File: config.mk
export PLATFORM = asap7
export DESIGN_NAME = transmit_sp_frame_to_dma
export DESIGN_NICKNAME = d
export VERILOG_FILES = /design/src/rtl/sp_tx_pkg.sv /design/src/rtl/crc16_byte.sv /design/src/rtl/transmit_sp_frame_to_dma.sv
export SDC_FILE = /design/constraint.sdc
export NUM_CORES = 1
export LEC_CHECK = 0
export BUFFER_PORTS_ARGS = -buffer_cell BUFx2_ASAP7_75t_R
export CAP_MARGIN = 20
export CORE_MARGIN = 1.5
export CORE_UTILIZATION = 35
export CORNER = WC
export CTS_BUF_LIST = BUFx16f_ASAP7_75t_R
export CTS_CLUSTER_DIAMETER = 40
export DETAILED_ROUTE_END_ITERATION = 8
export PLACE_DENSITY_LB_ADDON = 0.15
export SYNTH_ARGS = -nofsm -noshare
export SYNTH_HDL_FRONTEND = slang
export SYNTH_SLANG_ARGS = --single-unit
export TNS_END_PERCENT = 20
File: constraint.sdc
# times in ps, capacitances in fF
create_clock -name clk -period 314 [get_ports clk]
set_input_delay 31.4 -clock clk [delete_from_list [all_inputs] [get_ports clk]]
set_output_delay 31.4 -clock clk [all_outputs]
set_load 1 [all_outputs]
File: src/rtl/sp_tx_pkg.sv
// Shared types and constants for the sensor-packet to DMA transmitter.
package sp_tx_pkg;

    // Frame sequencer states
    typedef enum logic [1:0] {
        IDLE = 2'd0,
        MEM  = 2'd1,
        OKRX = 2'd2,
        CRC  = 2'd3
    } state_t;

    // CRC-16/CCITT-FALSE defaults: MSB-first, non-reflected
    localparam logic [15:0] DEF_CRC_POLY = 16'h1021;
    localparam logic [15:0] DEF_CRC_INIT = 16'hFFFF;

    // Number of whole bytes needed to carry n status bits
    function automatic int ok_rx_bytes(input int n);
        return (n + 7) / 8;
    endfunction

endpackage

File: src/rtl/crc16_byte.sv
// Combinational CRC-16 update by one byte, MSB-first, non-reflected.
module crc16_byte (
    input  logic [15:0] crc_in,
    input  logic [7:0]  data_in,
    input  logic [15:0] poly,
    output logic [15:0] crc_out
);

    logic [15:0] acc;

    // Shift the byte through the LFSR one bit at a time, MSB first
    always_comb begin
        // NOTE: combinational blocks use blocking '=' so each loop step sees the previous one.
        acc = crc_in ^ {data_in, 8'h00};
        for (int i = 0; i < 8; i++) begin
            acc = acc[15] ? ((acc << 1) ^ poly) : (acc << 1);
        end
        crc_out = acc;
    end

endmodule

File: src/rtl/transmit_sp_frame_to_dma.sv
// Sensor-packet frame transmitter towards an Avalon-ST DMA sink.
// Frame = memory payload, ok_rx status bytes (LSB byte first), CRC-16.
// Build option: define SP_FRAME_CRC_EN to append the two CRC beats;
// without it the frame ends on the last status (or payload) byte.
module transmit_sp_frame_to_dma
    import sp_tx_pkg::*;
#(
    parameter int          SENSORS_NUMBER = 16,
    parameter logic [15:0] CRC_POLY       = DEF_CRC_POLY,
    parameter logic [15:0] CRC_INIT       = DEF_CRC_INIT
) (
    input  logic                                            clk,
    input  logic                                            rst,
    input  logic                                            sot,
    input  logic [7:0]                                      mem_data,
    input  logic                                            mem_valid,
    input  logic                                            mem_eor,
    output logic                                            mem_ready,
    input  logic [(SENSORS_NUMBER > 0 ? SENSORS_NUMBER : 1)-1:0] ok_rx,
    output logic [7:0]                                      src_data,
    output logic                                            src_valid,
    input  logic                                            src_ready,
    output logic                                            src_sop,
    output logic                                            src_eop,
    output logic                                            busy
);

    localparam int OKB    = ok_rx_bytes(SENSORS_NUMBER);
    localparam int OK_W   = (SENSORS_NUMBER > 0) ? SENSORS_NUMBER : 1;
    localparam int SNAP_W = (OKB > 0) ? OKB * 8 : 8;
    localparam int CNT_W  = (OKB > 1) ? $clog2(OKB) : 1;
    localparam bit HAS_OK = (OKB > 0);
    localparam logic [CNT_W-1:0] LAST_CNT = (OKB > 0) ? CNT_W'(OKB - 1) : '0;

`ifdef SP_FRAME_CRC_EN
    localparam state_t TAIL = CRC;
`else
    localparam state_t TAIL = IDLE;
`endif

    state_t             state;
    state_t             state_nxt;
    logic               first_beat;
    logic [CNT_W-1:0]   byte_cnt;
    logic [SNAP_W-1:0]  ok_snap;
    logic [SNAP_W-1:0]  ok_pad;
    logic [7:0]         ok_byte;
    logic               last_ok;
    logic               fire;

    assign fire    = src_valid & src_ready;
    assign last_ok = (byte_cnt == LAST_CNT);
    assign ok_byte = ok_snap[{byte_cnt, 3'b000} +: 8];
    assign busy    = (state != IDLE);

    // Zero-extend the status flags to whole bytes
    always_comb begin
        ok_pad           = '0;
        ok_pad[OK_W-1:0] = ok_rx;
    end

`ifdef SP_FRAME_CRC_EN
    logic        crc_beat;
    logic [15:0] crc;
    logic [15:0] crc_next;

    crc16_byte u_crc (
        .crc_in  (crc),
        .data_in (src_data),
        .poly    (CRC_POLY),
        .crc_out (crc_next)
    );

    // CRC accumulator: seeded on sot, updated per payload/status beat, frozen in CRC
    always_ff @(posedge clk) begin
        if (rst) begin
            crc      <= CRC_INIT;
            crc_beat <= 1'b0;
        end else begin
            if (state == IDLE && sot) begin
                crc <= CRC_INIT;
            end else if ((state == MEM || state == OKRX) && fire) begin
                crc <= crc_next;
            end
            if (state == CRC && fire) begin
                crc_beat <= ~crc_beat;
            end
        end
    end
`endif

    // State register
    always_ff @(posedge clk) begin
        // NOTE: sequential state is updated with non-blocking '<=' so all registers see pre-edge values.
        if (rst) begin
            state <= IDLE;
        end else begin
            state <= state_nxt;
        end
    end

    // Next-state logic
    always_comb begin
        // NOTE: default assignment first so no path leaves state_nxt unassigned (no latch).
        state_nxt = state;
        case (state)
            IDLE: if (sot) state_nxt = MEM;
            MEM:  if (fire && mem_eor) state_nxt = HAS_OK ? OKRX : TAIL;
            OKRX: if (fire && last_ok) state_nxt = TAIL;
`ifdef SP_FRAME_CRC_EN
            CRC:  if (fire && crc_beat) state_nxt = IDLE;
`endif
            default: state_nxt = IDLE;
        endcase
    end

    // Output logic: MEM is a zero-latency pass-through of the memory stream
    always_comb begin
        src_data  = 8'h00;
        src_valid = 1'b0;
        src_sop   = 1'b0;
        src_eop   = 1'b0;
        mem_ready = 1'b0;
        case (state)
            MEM: begin
                src_data  = mem_data;
                src_valid = mem_valid;
                src_sop   = first_beat;
                mem_ready = src_ready;
`ifndef SP_FRAME_CRC_EN
                src_eop   = !HAS_OK && mem_eor;
`endif
            end
            OKRX: begin
                src_data  = ok_byte;
                src_valid = 1'b1;
`ifndef SP_FRAME_CRC_EN
                src_eop   = last_ok;
`endif
            end
`ifdef SP_FRAME_CRC_EN
            CRC: begin
                src_data  = crc_beat ? crc[7:0] : crc[15:8];
                src_valid = 1'b1;
                src_eop   = crc_beat;
            end
`endif
            default: ;
        endcase
    end

    // Frame bookkeeping: sop flag and status byte counter
    always_ff @(posedge clk) begin
        if (rst) begin
            first_beat <= 1'b0;
            byte_cnt   <= '0;
        end else begin
            if (state == IDLE && sot) begin
                first_beat <= 1'b1;
            end else if (state == MEM && fire) begin
                first_beat <= 1'b0;
            end
            if (state == OKRX && fire) begin
                byte_cnt <= last_ok ? '0 : byte_cnt + 1'b1;
            end
        end
    end

    // Status snapshot taken with the last payload byte
    always_ff @(posedge clk) begin
        // NOTE: data-only storage is left unreset; it is always written before it is read.
        if (state == MEM && fire && mem_eor) begin
            ok_snap <= ok_pad;
        end
    end

endmodule
---- Word-level counts from Yosys, hierarchy flattened ----
Index checks and enable logic that the tools add are counted.
word-level totals
  word-level logic and storage cells ...... 34
  register bits ........................... 20
  output and inout bits ................... 13
cells by class
  $add $sub $neg .......................... 1
  shift operators ......................... 1
  equal/unequal tests ..................... 5
  bitwise logic cells ..................... 1
  reduce and logical (&&, ||, !) cells .... 10
  mux-type cells .......................... 12
operators with widths
  cell                 number
  $pmux 8 s2           1
  $shiftx 16x5->8      1
  $logic_and 1x1->1    6
  $mux 1               6
  $mux 2               3
  $ne 2x2->1 const B   3
  $pmux 2 s3           1
  $reduce_bool 2->1    2
  $reduce_and 3->1     1
  $eq 2x1->1 const B   1
  $eq 2x2->1 const B   1
  $logic_not 2->1      1
  $pmux 1 s2           1
  $add 1x1->1 const B  1
  $and 1x1->1          1

---- Logic depth before layout (Yosys ltp) ----
Gate-level depths: netlist of the first run.
  depth in word-level cells ............... 6
  mapped depth ............................ 5

---- Worst setup path after synthesis of the first run ----
No wires, ideal clock.
  kind .................................... register to register
  start ................................... register state[0]
  end ..................................... register state[0]
  data required time ...................... 285.7 ps
  arrival time ............................ 246.7 ps
  setup time .............................. 28.3 ps
  stages on the path, launching flop included .. 6
  clock period less this slack ............ 274.9 ps
  slack ................................... 39.1 ps
  cell sequence ........................... DFFHQNx1 > BUFx3 > INVx2 > BUFx2 > OA211x2 > OA21x2
between the ends
  longest elaborated chain between the ends .. 6
  elaborated cells between the ends (all ways) .. 12
  those cells by class .................... eq/ne (5); mux (2); bitwise (1); reduce/logical (4)
ends and longest elaborated chain
  item                                         line                                                              text
  start, declared                              transmit_sp_frame_to_dma.sv:41                                    state_t state;
  start signal, assigned                       transmit_sp_frame_to_dma.sv:98                                    state <= state_nxt;
  $eq 2x2->1 or $eq 2x1->1 (tied branches)     transmit_sp_frame_to_dma.sv:106, transmit_sp_frame_to_dma.sv:124
  $pmux 1 s2                                   transmit_sp_frame_to_dma.sv:124                                   case (state)
  $and 1x1->1                                  transmit_sp_frame_to_dma.sv:51                                    assign fire = src_valid & src_ready;
  $logic_and 1x1->1, on equally long branches  transmit_sp_frame_to_dma.sv:109, transmit_sp_frame_to_dma.sv:108
  $ne 2x2->1 (no source line)                  n/a
  $reduce_and 3->1 (no source line)            n/a
Parallel ways exist; a longest one is shown, timed or not.
A chain may end at the register's enable or synchronous reset.

---- Worst setup path after layout of the first run ----
  start ................................... register state[1]
  end ..................................... output src_data[5]
between the ends
  longest elaborated chain between the ends .. 2
  elaborated cells between the ends (all ways) .. 3
  those cells by class .................... eq/ne (2); mux (1)
ends and longest elaborated chain
  item                                      line                             text
  $eq 2x2->1 or $eq 2x1->1 (tied branches)  transmit_sp_frame_to_dma.sv:124
  $pmux 8 s2 (*)                            transmit_sp_frame_to_dma.sv:124
  end, declared                             transmit_sp_frame_to_dma.sv:20   output logic [7:0] src_data,
Every way passes the cells marked *; elsewhere a longest branch is shown, timed or not.

==> tab_implementation.tex, run 1 <==
\begin{tabular}{lr}
\hline
Metric & Value \\
\hline
\multicolumn{2}{l}{\textbf{Run status}} \\
\quad Result of the run & finished, violations left \\
\quad Violated checks & negative setup slack \\
\multicolumn{2}{l}{\textbf{Critical path}} \\
\quad Type of destination of the critical path & output port \\
\quad Worst path depth & 4 \\
\quad Reg2reg path depth & 4 \\
\quad Endpoint arrival time on the critical path & approximately 300 ps \\
\quad Critical Path RT & 283 ps \\
\quad Stage delay of the slowest cell on the critical path & between 100 and 150 ps \\
\quad Critical path buffers and inverters & 2 \\
\quad Family with the most delay on the worst path & flip-flops \\
\quad Worst setup SP type & flop \\
\quad Cell with the largest stage delay on the worst path & DFFHQNx1 \\
\quad Type of the setup path with the least slack & flop to output port \\
\quad Critical Path Fanout Max & 9 \\
\quad Series of cell instances along the critical path & INVx3 > AND2x4 > AO32x1 > BUFx3 \\
\multicolumn{2}{l}{\textbf{Routing}} \\
\quad Length of the first detailed-routing pass in iterations & 3 \\
\quad DRC violation total after the first TritonRoute iteration & 33 \\
\quad Remaining DRCs & 0 \\
\quad Avg Vias per Cell & $\sim$5.9 \\
\quad M3 layer wire length in the routed design & roughly 170 um \\
\quad DR WL M4 & about 33 um \\
\quad Routed wire length per instance & roughly 1.8 um \\
\quad Detail Route Antenna Nets & 0 \\
\quad Number of vias after detailed routing & roughly 1300 \\
\quad WL final & approximately 400 um \\
\quad DRT M2 WL & approximately 180 um \\
\multicolumn{2}{l}{\textbf{Cells and area}} \\
\quad Fin cells & approximately 230 \\
\quad Area of all sequential standard cells & just under 6 um\^{}2 \\
\quad Layout cell share with drive strength beyond 1 & between 40\% and 50\% \\
\quad Multi-input combinational cell area & about 8.1 um\^{}2 \\
\quad Area grow syn2layout & 35.5\% \\
\quad Final antenna diode count & 0 \\
\quad Number of filler cells placed in the layout & roughly 250 \\
\quad Total Nets Final & roughly 210 \\
\multicolumn{2}{l}{\textbf{Clocking}} \\
\quad Clock net sink count & 20 \\
\quad Clock slew seen by the registers of the worst setup and hold paths & approximately 15 ps \\
\quad TritonCTS buffer count & 3 \\
\quad Root Driver & BUFx16f \\
\quad TritonCTS clock tree & built \\
\quad Latest clock arrival within the worst-skew pair & 51 ps \\
\quad Clock Tree Buf Depth & 2 \\
\quad Clock H-tree levels & 1 \\
\multicolumn{2}{l}{\textbf{Timing}} \\
\quad Final setup skew & 2.41 ps \\
\quad Total setup violations reported at the end of the flow & 10 \\
\quad Max Slew Vio Count & 0 \\
\quad Total count of hold-check failures in the final report & 0 \\
\quad Relative slew slack & a little under three quarters \\
\quad Final Critical Period & between 300 and 400 ps \\
\quad Final worst slack & -15.3 ps \\
\quad Setup TNS Final & -121 ps \\
\quad Worst-case hold slack & approximately 20 ps \\
\quad Worst-Margin Slew & roughly 90 ps \\
\quad Maximum achievable frequency & about 3000 MHz \\
\quad Final Cycle Share & 105\% \\
\quad Unrepaired setup endpoints after global routing & true \\
\multicolumn{2}{l}{\textbf{Logic synthesis}} \\
\quad Area share of fa/ha/maj cells after synthesis & 0\% \\
\quad Post-synth net total & 168 \\
\quad Synthesized area per cell & 0.118 um\^{}2 \\
\quad Yosys warns & 1 \\
\quad Number of distinct library cell variants in the gate-level netlist after synthesis & 23 \\
\quad Simple logic cell fraction of the synthesized area & roughly 28\% \\
\quad Main combinational cell family by area after synthesis & simple AND/OR/NAND/NOR gates \\
\quad Share of the yosys chip area belonging to registers & between 30 and 40\% \\
\quad Compound-Gate Fraction of Synth Area & between 20\% and 30\% \\
\quad FF+latch count, synth & 20 \\
\quad Synth Cell Area & 16.3 um\^{}2 \\
\quad Xor-xnor portion of the synthesized cell area & 0\% \\
\quad Number of cells produced by synthesis & 138 \\
\multicolumn{2}{l}{\textbf{Place}} \\
\quad Buffers added on ports & 42 \\
\quad Cell count after placement & between 200 and 250 \\
\quad Routability cong. & between 0.4 and 0.5 \\
\quad Post-DP HPWL & 300 um \\
\quad Setup Slack @ Placement & about 23 ps \\
\multicolumn{2}{l}{\textbf{Floorplanning}} \\
\quad Count of pins on the block boundary & 43 \\
\quad Floorplan die area & between 90 and 100 um\^{}2 \\
\quad Horizontal die dimension & slightly below 10 um \\
\quad Site row count & 24 \\
\quad Core area & 44.1 um\^{}2 \\
\quad Die boundary height & around 9.8 um \\
\quad Initial core utilization & between 30\% and 40\% \\
\multicolumn{2}{l}{\textbf{Power}} \\
\quad Cell Pwr Density & around 9400 nW/um\^{}2 \\
\quad Leakage component of the power & a little under 300 nW \\
\quad Worst VDD drop & roughly 3.1 mV \\
\quad Total power & approximately 0.21 mW \\
\multicolumn{2}{l}{\textbf{Global routing}} \\
\quad Pin count of the biggest net entering global routing & 18 \\
\quad Global-route wire length before repair & between 600 and 700 um \\
\quad GRT Residual Overflow & 0 \\
\quad Via count of the first global-routing pass & about 1300 \\
\quad Aggregate global-route resource usage & slightly above 5\% \\
\multicolumn{2}{l}{\textbf{Worst hold path}} \\
\quad Hold Path Cell Cnt & 3 \\
\quad Tightest Hold Check Type & primary input to flop \\
\multicolumn{2}{l}{\textbf{Job}} \\
\quad Max capacitance violation total & 0 \\
\hline
\end{tabular}
[worst reg2reg max path, delay by kind of cell (launching register included)]
family                 cells  stage delay (ps)
AO/OA/AOI/OAI              1               56
buffers and inverters      2               75
flip-flops                 1               85
AND/OR/NAND/NOR            1               86
[what timing repair did]
item                                   CTS  global route
hold buffers                             1             0
pin swaps                                4            11
resized for setup                       16            12
cloned                                   0             0
endpoints found under the hold margin    1             0
setup buffers                            5             3
setup endpoints to repair               13            11
[state kept, by name (all words and copies together), names as in the netlist]
register / count
state: 2
ok_snap: 16
first_beat: 1
byte_cnt: 1
[layout by cell type (no fill, tap or decap)]
master and count:
BUFx6f 5, NAND2x1 18, OR4x1 1, INVx1 19, AOI21x1 1, INVx2 1
OR3x2 1, BUFx3 14, AND4x1 16, BUFx2 37, AO21x2 10, AO21x1 8
AO31x2 1, INVx3 3, BUFx16f 3, AND3x4 1, OA211x2 2, DFFHQNx1 20
OR2x2 1, NAND3x1 1, AND2x4 2, AO32x1 8, AND3x1 6, OA21x2 2
[layout make-up]
cell class	count	area share (%)
Tap cell	48	6.34
Clock buffer	3	4.36
Inverter	22	4.69
Timing Repair Buffer	56	21.1
Sequential cell	20	26.4
Multi-Input combinational cell	79	36.8
Clock inverter	1	0.330
[path summary, 6_finish.rpt]
kind | startpoint | to | slack [ps]
worst min-delay path | rst | first_beat$_SDFFE_PP0P_ | 20
worst max register to register | state[0]$_SDFFE_PP0P_ | ok_snap[8]$_DFFE_PP_ | 5
worst min register to register | ok_snap[13]$_DFFE_PP_ | ok_snap[13]$_DFFE_PP_ | 103
worst max-delay path | state[1]$_SDFFE_PP0P_ | src_data[5] | -15
[synthesized netlist by cell type]
cell type / count / area (um^2)
OR3x2: 1 / 0.102
AO21x2: 10 / 1.02
DFFHQNx1: 20 / 5.83
INVx1: 19 / 0.831
OA211x2: 2 / 0.233
AND3x1: 6 / 0.525
AO21x1: 8 / 0.700
INVx3: 1 / 0.0729
AND3x4: 1 / 0.204
OA21x2: 2 / 0.204
AND2x2: 2 / 0.175
AOI21x1: 1 / 0.117
AND4x1: 16 / 1.63
AO31x2: 1 / 0.233
OR2x2: 1 / 0.0875
NAND3x1: 1 / 0.160
BUFx3: 3 / 0.262
BUFx2: 12 / 0.875
AO32x1: 8 / 0.933
INVx2: 2 / 0.117
OR4x1: 1 / 0.102
BUFx6f: 2 / 0.292
NAND2x1: 18 / 1.57
[through the flow]
stage | cell area (um^2) | util [%]
global route | 22.1 | 50.1
global placement | 19.8 | 44.8
floorplan | 16.3 | -
CTS | 21.6 | 49.0
finish | 22.1 | 50.1
detailed placement | 19.8 | 44.8
[layer usage]
metal,vias up,track usage (%),share of wire [%]
M6,0,0,0
M1,554,-,-
M4,22,2.07,8.2
M2,702,11.9,44
M3,71,9.04,42
M5,0,2.35,5.7
M7,-,0,0
[where the power goes]
part	total, mW	switching, mW	internal, mW	leakage, nW
sequential	0.0895	0.00864	0.0808	58.0
combinational	0.0417	0.0168	0.0247	217
clock	0.0760	0.0233	0.0527	22.3
[logic make-up (layout without fill, tap and decap cells)]
family / count (synthesis) / in the layout
AO/OA/AOI/OAI: 32 / 32
buffers and inverters: 39 / 82
AND/OR/NAND/NOR: 47 / 47
flip-flops: 20 / 20
(Power assumes the default switching activity.)
==> run 2, diff against run 1 <==
- CORE_MARGIN: 1.5 -> not set
- MAX_ROUTING_LAYER: not set -> M5
==> tab_implementation.tex, run 2 (synthesis gave the netlist of run 1 again) <==
\begin{tabular}{lr}
\hline
Metric & Value \\
\hline
\multicolumn{2}{l}{\textbf{Timing}} \\
\quad Total count of hold-check failures in the final report & 0 (unchanged) \\
\quad Max Slew Vio Count & 0 (unchanged) \\
\quad Final worst slack & -10.7 ps (was -15.3 ps) \\
\quad Final Cycle Share & 103\% (was 105\%) \\
\quad Final setup skew & 1.95 ps (was 2.41 ps) \\
\quad Final Critical Period & 325 ps (was 329 ps) \\
\quad Relative slew slack & 72.6\% (was 71.9\%) \\
\quad Maximum achievable frequency & 3080 MHz (was 3040 MHz) \\
\quad Total setup violations reported at the end of the flow & 10 (unchanged) \\
\quad Unrepaired setup endpoints after global routing & true (unchanged) \\
\quad Worst-Margin Slew & 87.5 ps (was 89.9 ps) \\
\quad Setup TNS Final & -86.4 ps (was -121 ps) \\
\multicolumn{2}{l}{\textbf{Clocking}} \\
\quad Latest clock arrival within the worst-skew pair & 50 ps (was 51 ps) \\
\quad TritonCTS buffer count & 3 (unchanged) \\
\quad Root Driver & BUFx16f (unchanged) \\
\quad Clock H-tree levels & 1 (unchanged) \\
\quad Clock net sink count & 20 (unchanged) \\
\quad TritonCTS clock tree & built (unchanged) \\
\quad Clock slew seen by the registers of the worst setup and hold paths & 15 ps (about the same) \\
\quad Clock Tree Buf Depth & 2 (unchanged) \\
\multicolumn{2}{l}{\textbf{Floorplanning}} \\
\quad Floorplan die area & 77.8 um\^{}2 (was 96.5 um\^{}2) \\
\quad Site row count & 24 (unchanged) \\
\quad Core area & 43.7 um\^{}2 (was 44.1 um\^{}2) \\
\quad Initial core utilization & 37.2\% (was 36.9\%) \\
\quad Horizontal die dimension & 8.82 um (was 9.82 um) \\
\quad Count of pins on the block boundary & 43 (unchanged) \\
\quad Die boundary height & 8.82 um (was 9.82 um) \\
\multicolumn{2}{l}{\textbf{Cells and area}} \\
\quad Most common library cell in the layout ignoring fill and taps & BUFx2 (unchanged) \\
\quad Final antenna diode count & 0 (unchanged) \\
\quad Number of filler cells placed in the layout & 234 (was 247) \\
\quad Layout cell share with drive strength beyond 1 & 44.9\% (was 45.9\%) \\
\quad Number of flip-flops under the largest register name & 16 (unchanged) \\
\quad Commonest cells after routing, fill and taps aside & BUFx2 (41), DFFHQNx1 (20), INVx1 (19) (was BUFx2 (37), DFFHQNx1 (20), INVx1 (19)) \\
\quad Total Nets Final & 209 (was 212) \\
\quad Area grow syn2layout & 32.1\% (was 35.5\%) \\
\quad Share of the core filled with cells & 49.2\% (was 50.1\%) \\
\quad Largest registers ranked by flip-flop count & ok\_snap: 16 flops, state: 2 flops (unchanged) \\
\quad Fin cells & 226 (was 229) \\
\quad Largest register by flop count & ok\_snap (unchanged) \\
\multicolumn{2}{l}{\textbf{Routing}} \\
\quad Remaining DRCs & 0 (unchanged) \\
\quad Avg Vias per Cell & 5.83 (was 5.89) \\
\quad Detail Route Antenna Nets & 0 (unchanged) \\
\quad DRC violation total after the first TritonRoute iteration & 18 (was 33) \\
\quad Number of vias after detailed routing & 1318 (was 1349) \\
\quad Routed wire length per instance & 1.62 um (was 1.75 um) \\
\quad Length of the first detailed-routing pass in iterations & 4 (was 3) \\
\quad WL final & 367 um (was 401 um) \\
\multicolumn{2}{l}{\textbf{Critical path}} \\
\quad Series of cell instances along the critical path & INVx3 > AND2x4 > AO32x1 > BUFx2 (was INVx3 > AND2x4 > AO32x1 > BUFx3) \\
\quad Cell with the largest stage delay on the worst path & DFFHQNx1 (unchanged) \\
\quad Worst path depth & 4 (unchanged) \\
\quad Endpoint arrival time on the critical path & 293 ps (was 298 ps) \\
\quad Launch point of the critical path & state[1]\$\_SDFFE\_PP0P\_ (unchanged) \\
\quad Reg2reg path depth & 4 (unchanged) \\
\quad Family with the most delay on the worst path & flip-flops (unchanged) \\
\quad Critical path buffers and inverters & 2 (unchanged) \\
\quad Worst setup SP type & flop (unchanged) \\
\quad Critical Path Fanout Max & 9 (unchanged) \\
\quad FF-to-FF End & ok\_snap[11]\$\_DFFE\_PP\_ (was ok\_snap[8]\$\_DFFE\_PP\_) \\
\quad Setup slack of the most critical reg-to-reg path & 10 ps (was 5 ps) \\
\quad Type of the setup path with the least slack & flop to output port (unchanged) \\
\quad Critical Path RT & 283 ps (about the same) \\
\quad Type of destination of the critical path & output port (unchanged) \\
\quad Launch instance of the worst register-to-register path & state[1]\$\_SDFFE\_PP0P\_ (was state[0]\$\_SDFFE\_PP0P\_) \\
\quad Stage delay of the slowest cell on the critical path & 103 ps (was 104 ps) \\
\quad Capture point of the worst path & src\_data[3] (was src\_data[5]) \\
\multicolumn{2}{l}{\textbf{Job}} \\
\quad Max capacitance violation total & 0 (unchanged) \\
\multicolumn{2}{l}{\textbf{Worst hold path}} \\
\quad Tightest Hold Check Type & primary input to flop (unchanged) \\
\quad Hold Path Cell Cnt & 3 (unchanged) \\
\quad Origin of the worst min-delay path & rst (unchanged) \\
\multicolumn{2}{l}{\textbf{Power}} \\
\quad Worst VDD drop & 4.07 mV (was 3.14 mV) \\
\quad Cell Pwr Density & 9640 nW/um\^{}2 (was 9390 nW/um\^{}2) \\
\quad Leakage component of the power & 271 nW (was 297 nW) \\
\multicolumn{2}{l}{\textbf{Place}} \\
\quad Buffers added on ports & 42 (unchanged) \\
\quad Post-DP HPWL & 274 um (was 300 um) \\
\quad Routability cong. & 0.518 (was 0.491) \\
\quad Cell count after placement & 218 (was 217) \\
\multicolumn{2}{l}{\textbf{Run status}} \\
\quad Violated checks & negative setup slack (unchanged) \\
\quad Result of the run & finished, violations left (unchanged) \\
\multicolumn{2}{l}{\textbf{Global routing}} \\
\quad Aggregate global-route resource usage & 7.72\% (was 5.19\%) \\
\quad Via count of the first global-routing pass & 1356 (was 1324) \\
\quad Pin count of the biggest net entering global routing & 18 (unchanged) \\
\quad Global-route wire length before repair & 585 um (was 647 um) \\
\quad GRT Residual Overflow & 0 (unchanged) \\
\hline
\end{tabular}
-- run 2: changes by cell type in the layout (fill, tap and decap cells not counted), sizes merged --
cell	before	now
BUF	59	56
-- run 2: power breakdown --
group          leakage (nW)  switching [mW]  internal, mW
Combinational           191          0.0166        0.0243
Sequential             58.0         0.00872        0.0808
Clock                  22.3          0.0241        0.0527
Total                   271          0.0494         0.158
-- run 2: tightest hold or removal path, stage by stage --
cell and delay, ps:
BUFx2 19, BUFx2 26, AOI21x1 12
-- run 2: how the worst min path moves through the flow --
| stage | endpoint | slack (ps) |
|---|---|---|
| after floorplan | first_beat$_SDFFE_PP0P_ | 23 |
| after CTS | first_beat$_SDFFE_PP0P_ | 19 |
| after detailed placement | first_beat$_SDFFE_PP0P_ | 52 |
| after global placement | first_beat$_SDFFE_PP0P_ | 50 |
| after global routing | first_beat$_SDFFE_PP0P_ | 20 |
| final | first_beat$_SDFFE_PP0P_ | 19 |
-- run 2: timing repair --
action	CTS	global route
endpoints found under the setup margin	11	21
endpoints found under the hold margin	1	0
setup buffers	2	1
hold buffers	1	0
gates resized for setup	12	5
pin swaps	4	0
-- run 2: final cells by class --
type / instances / area, um^2 / share of cell area, %
well taps: 48 / 1.40 / 6.50
clock buffers: 3 / 0.962 / 4.47
repair buffers: 53 / 4.10 / 19.0
flip-flops and latches: 20 / 5.83 / 27.1
multi-input cells: 79 / 8.12 / 37.7
inverters: 22 / 1.04 / 4.81
clock inverters: 1 / 0.0729 / 0.339
-- run 2: per-layer routing --
layer  global-route usage, %  vias to the layer above  routed length (um)
M1                         -                      548                   -
M2                      12.8                      676                 157
M3                      11.3                       67                 167
M4                      2.50                       27                  23
M5                      2.39                        0                  19
M6                         -                        0                   0
M7                         -                        -                   0
-- run 2: metrics by stage --
| stage | total power [mW] | worst slack (ps) | hold WS (ps) | cell area [um^2] |
|---|---|---|---|---|
| 6_report | 0.207 | -10.7 | 18.9 | 21.5 |
| 3_3_place_gp | 0.130 | 30.5 | 50.1 | 19.8 |
| 3_5_place_dp | 0.130 | 32.2 | 52.0 | 19.8 |
| 5_1_grt | 0.213 | -18.3 | 19.8 | 21.5 |
| 4_1_cts | 0.207 | -11.9 | 19.0 | 21.3 |
| 2_1_floorplan | 0.121 | 39.1 | 22.7 | 16.3 |
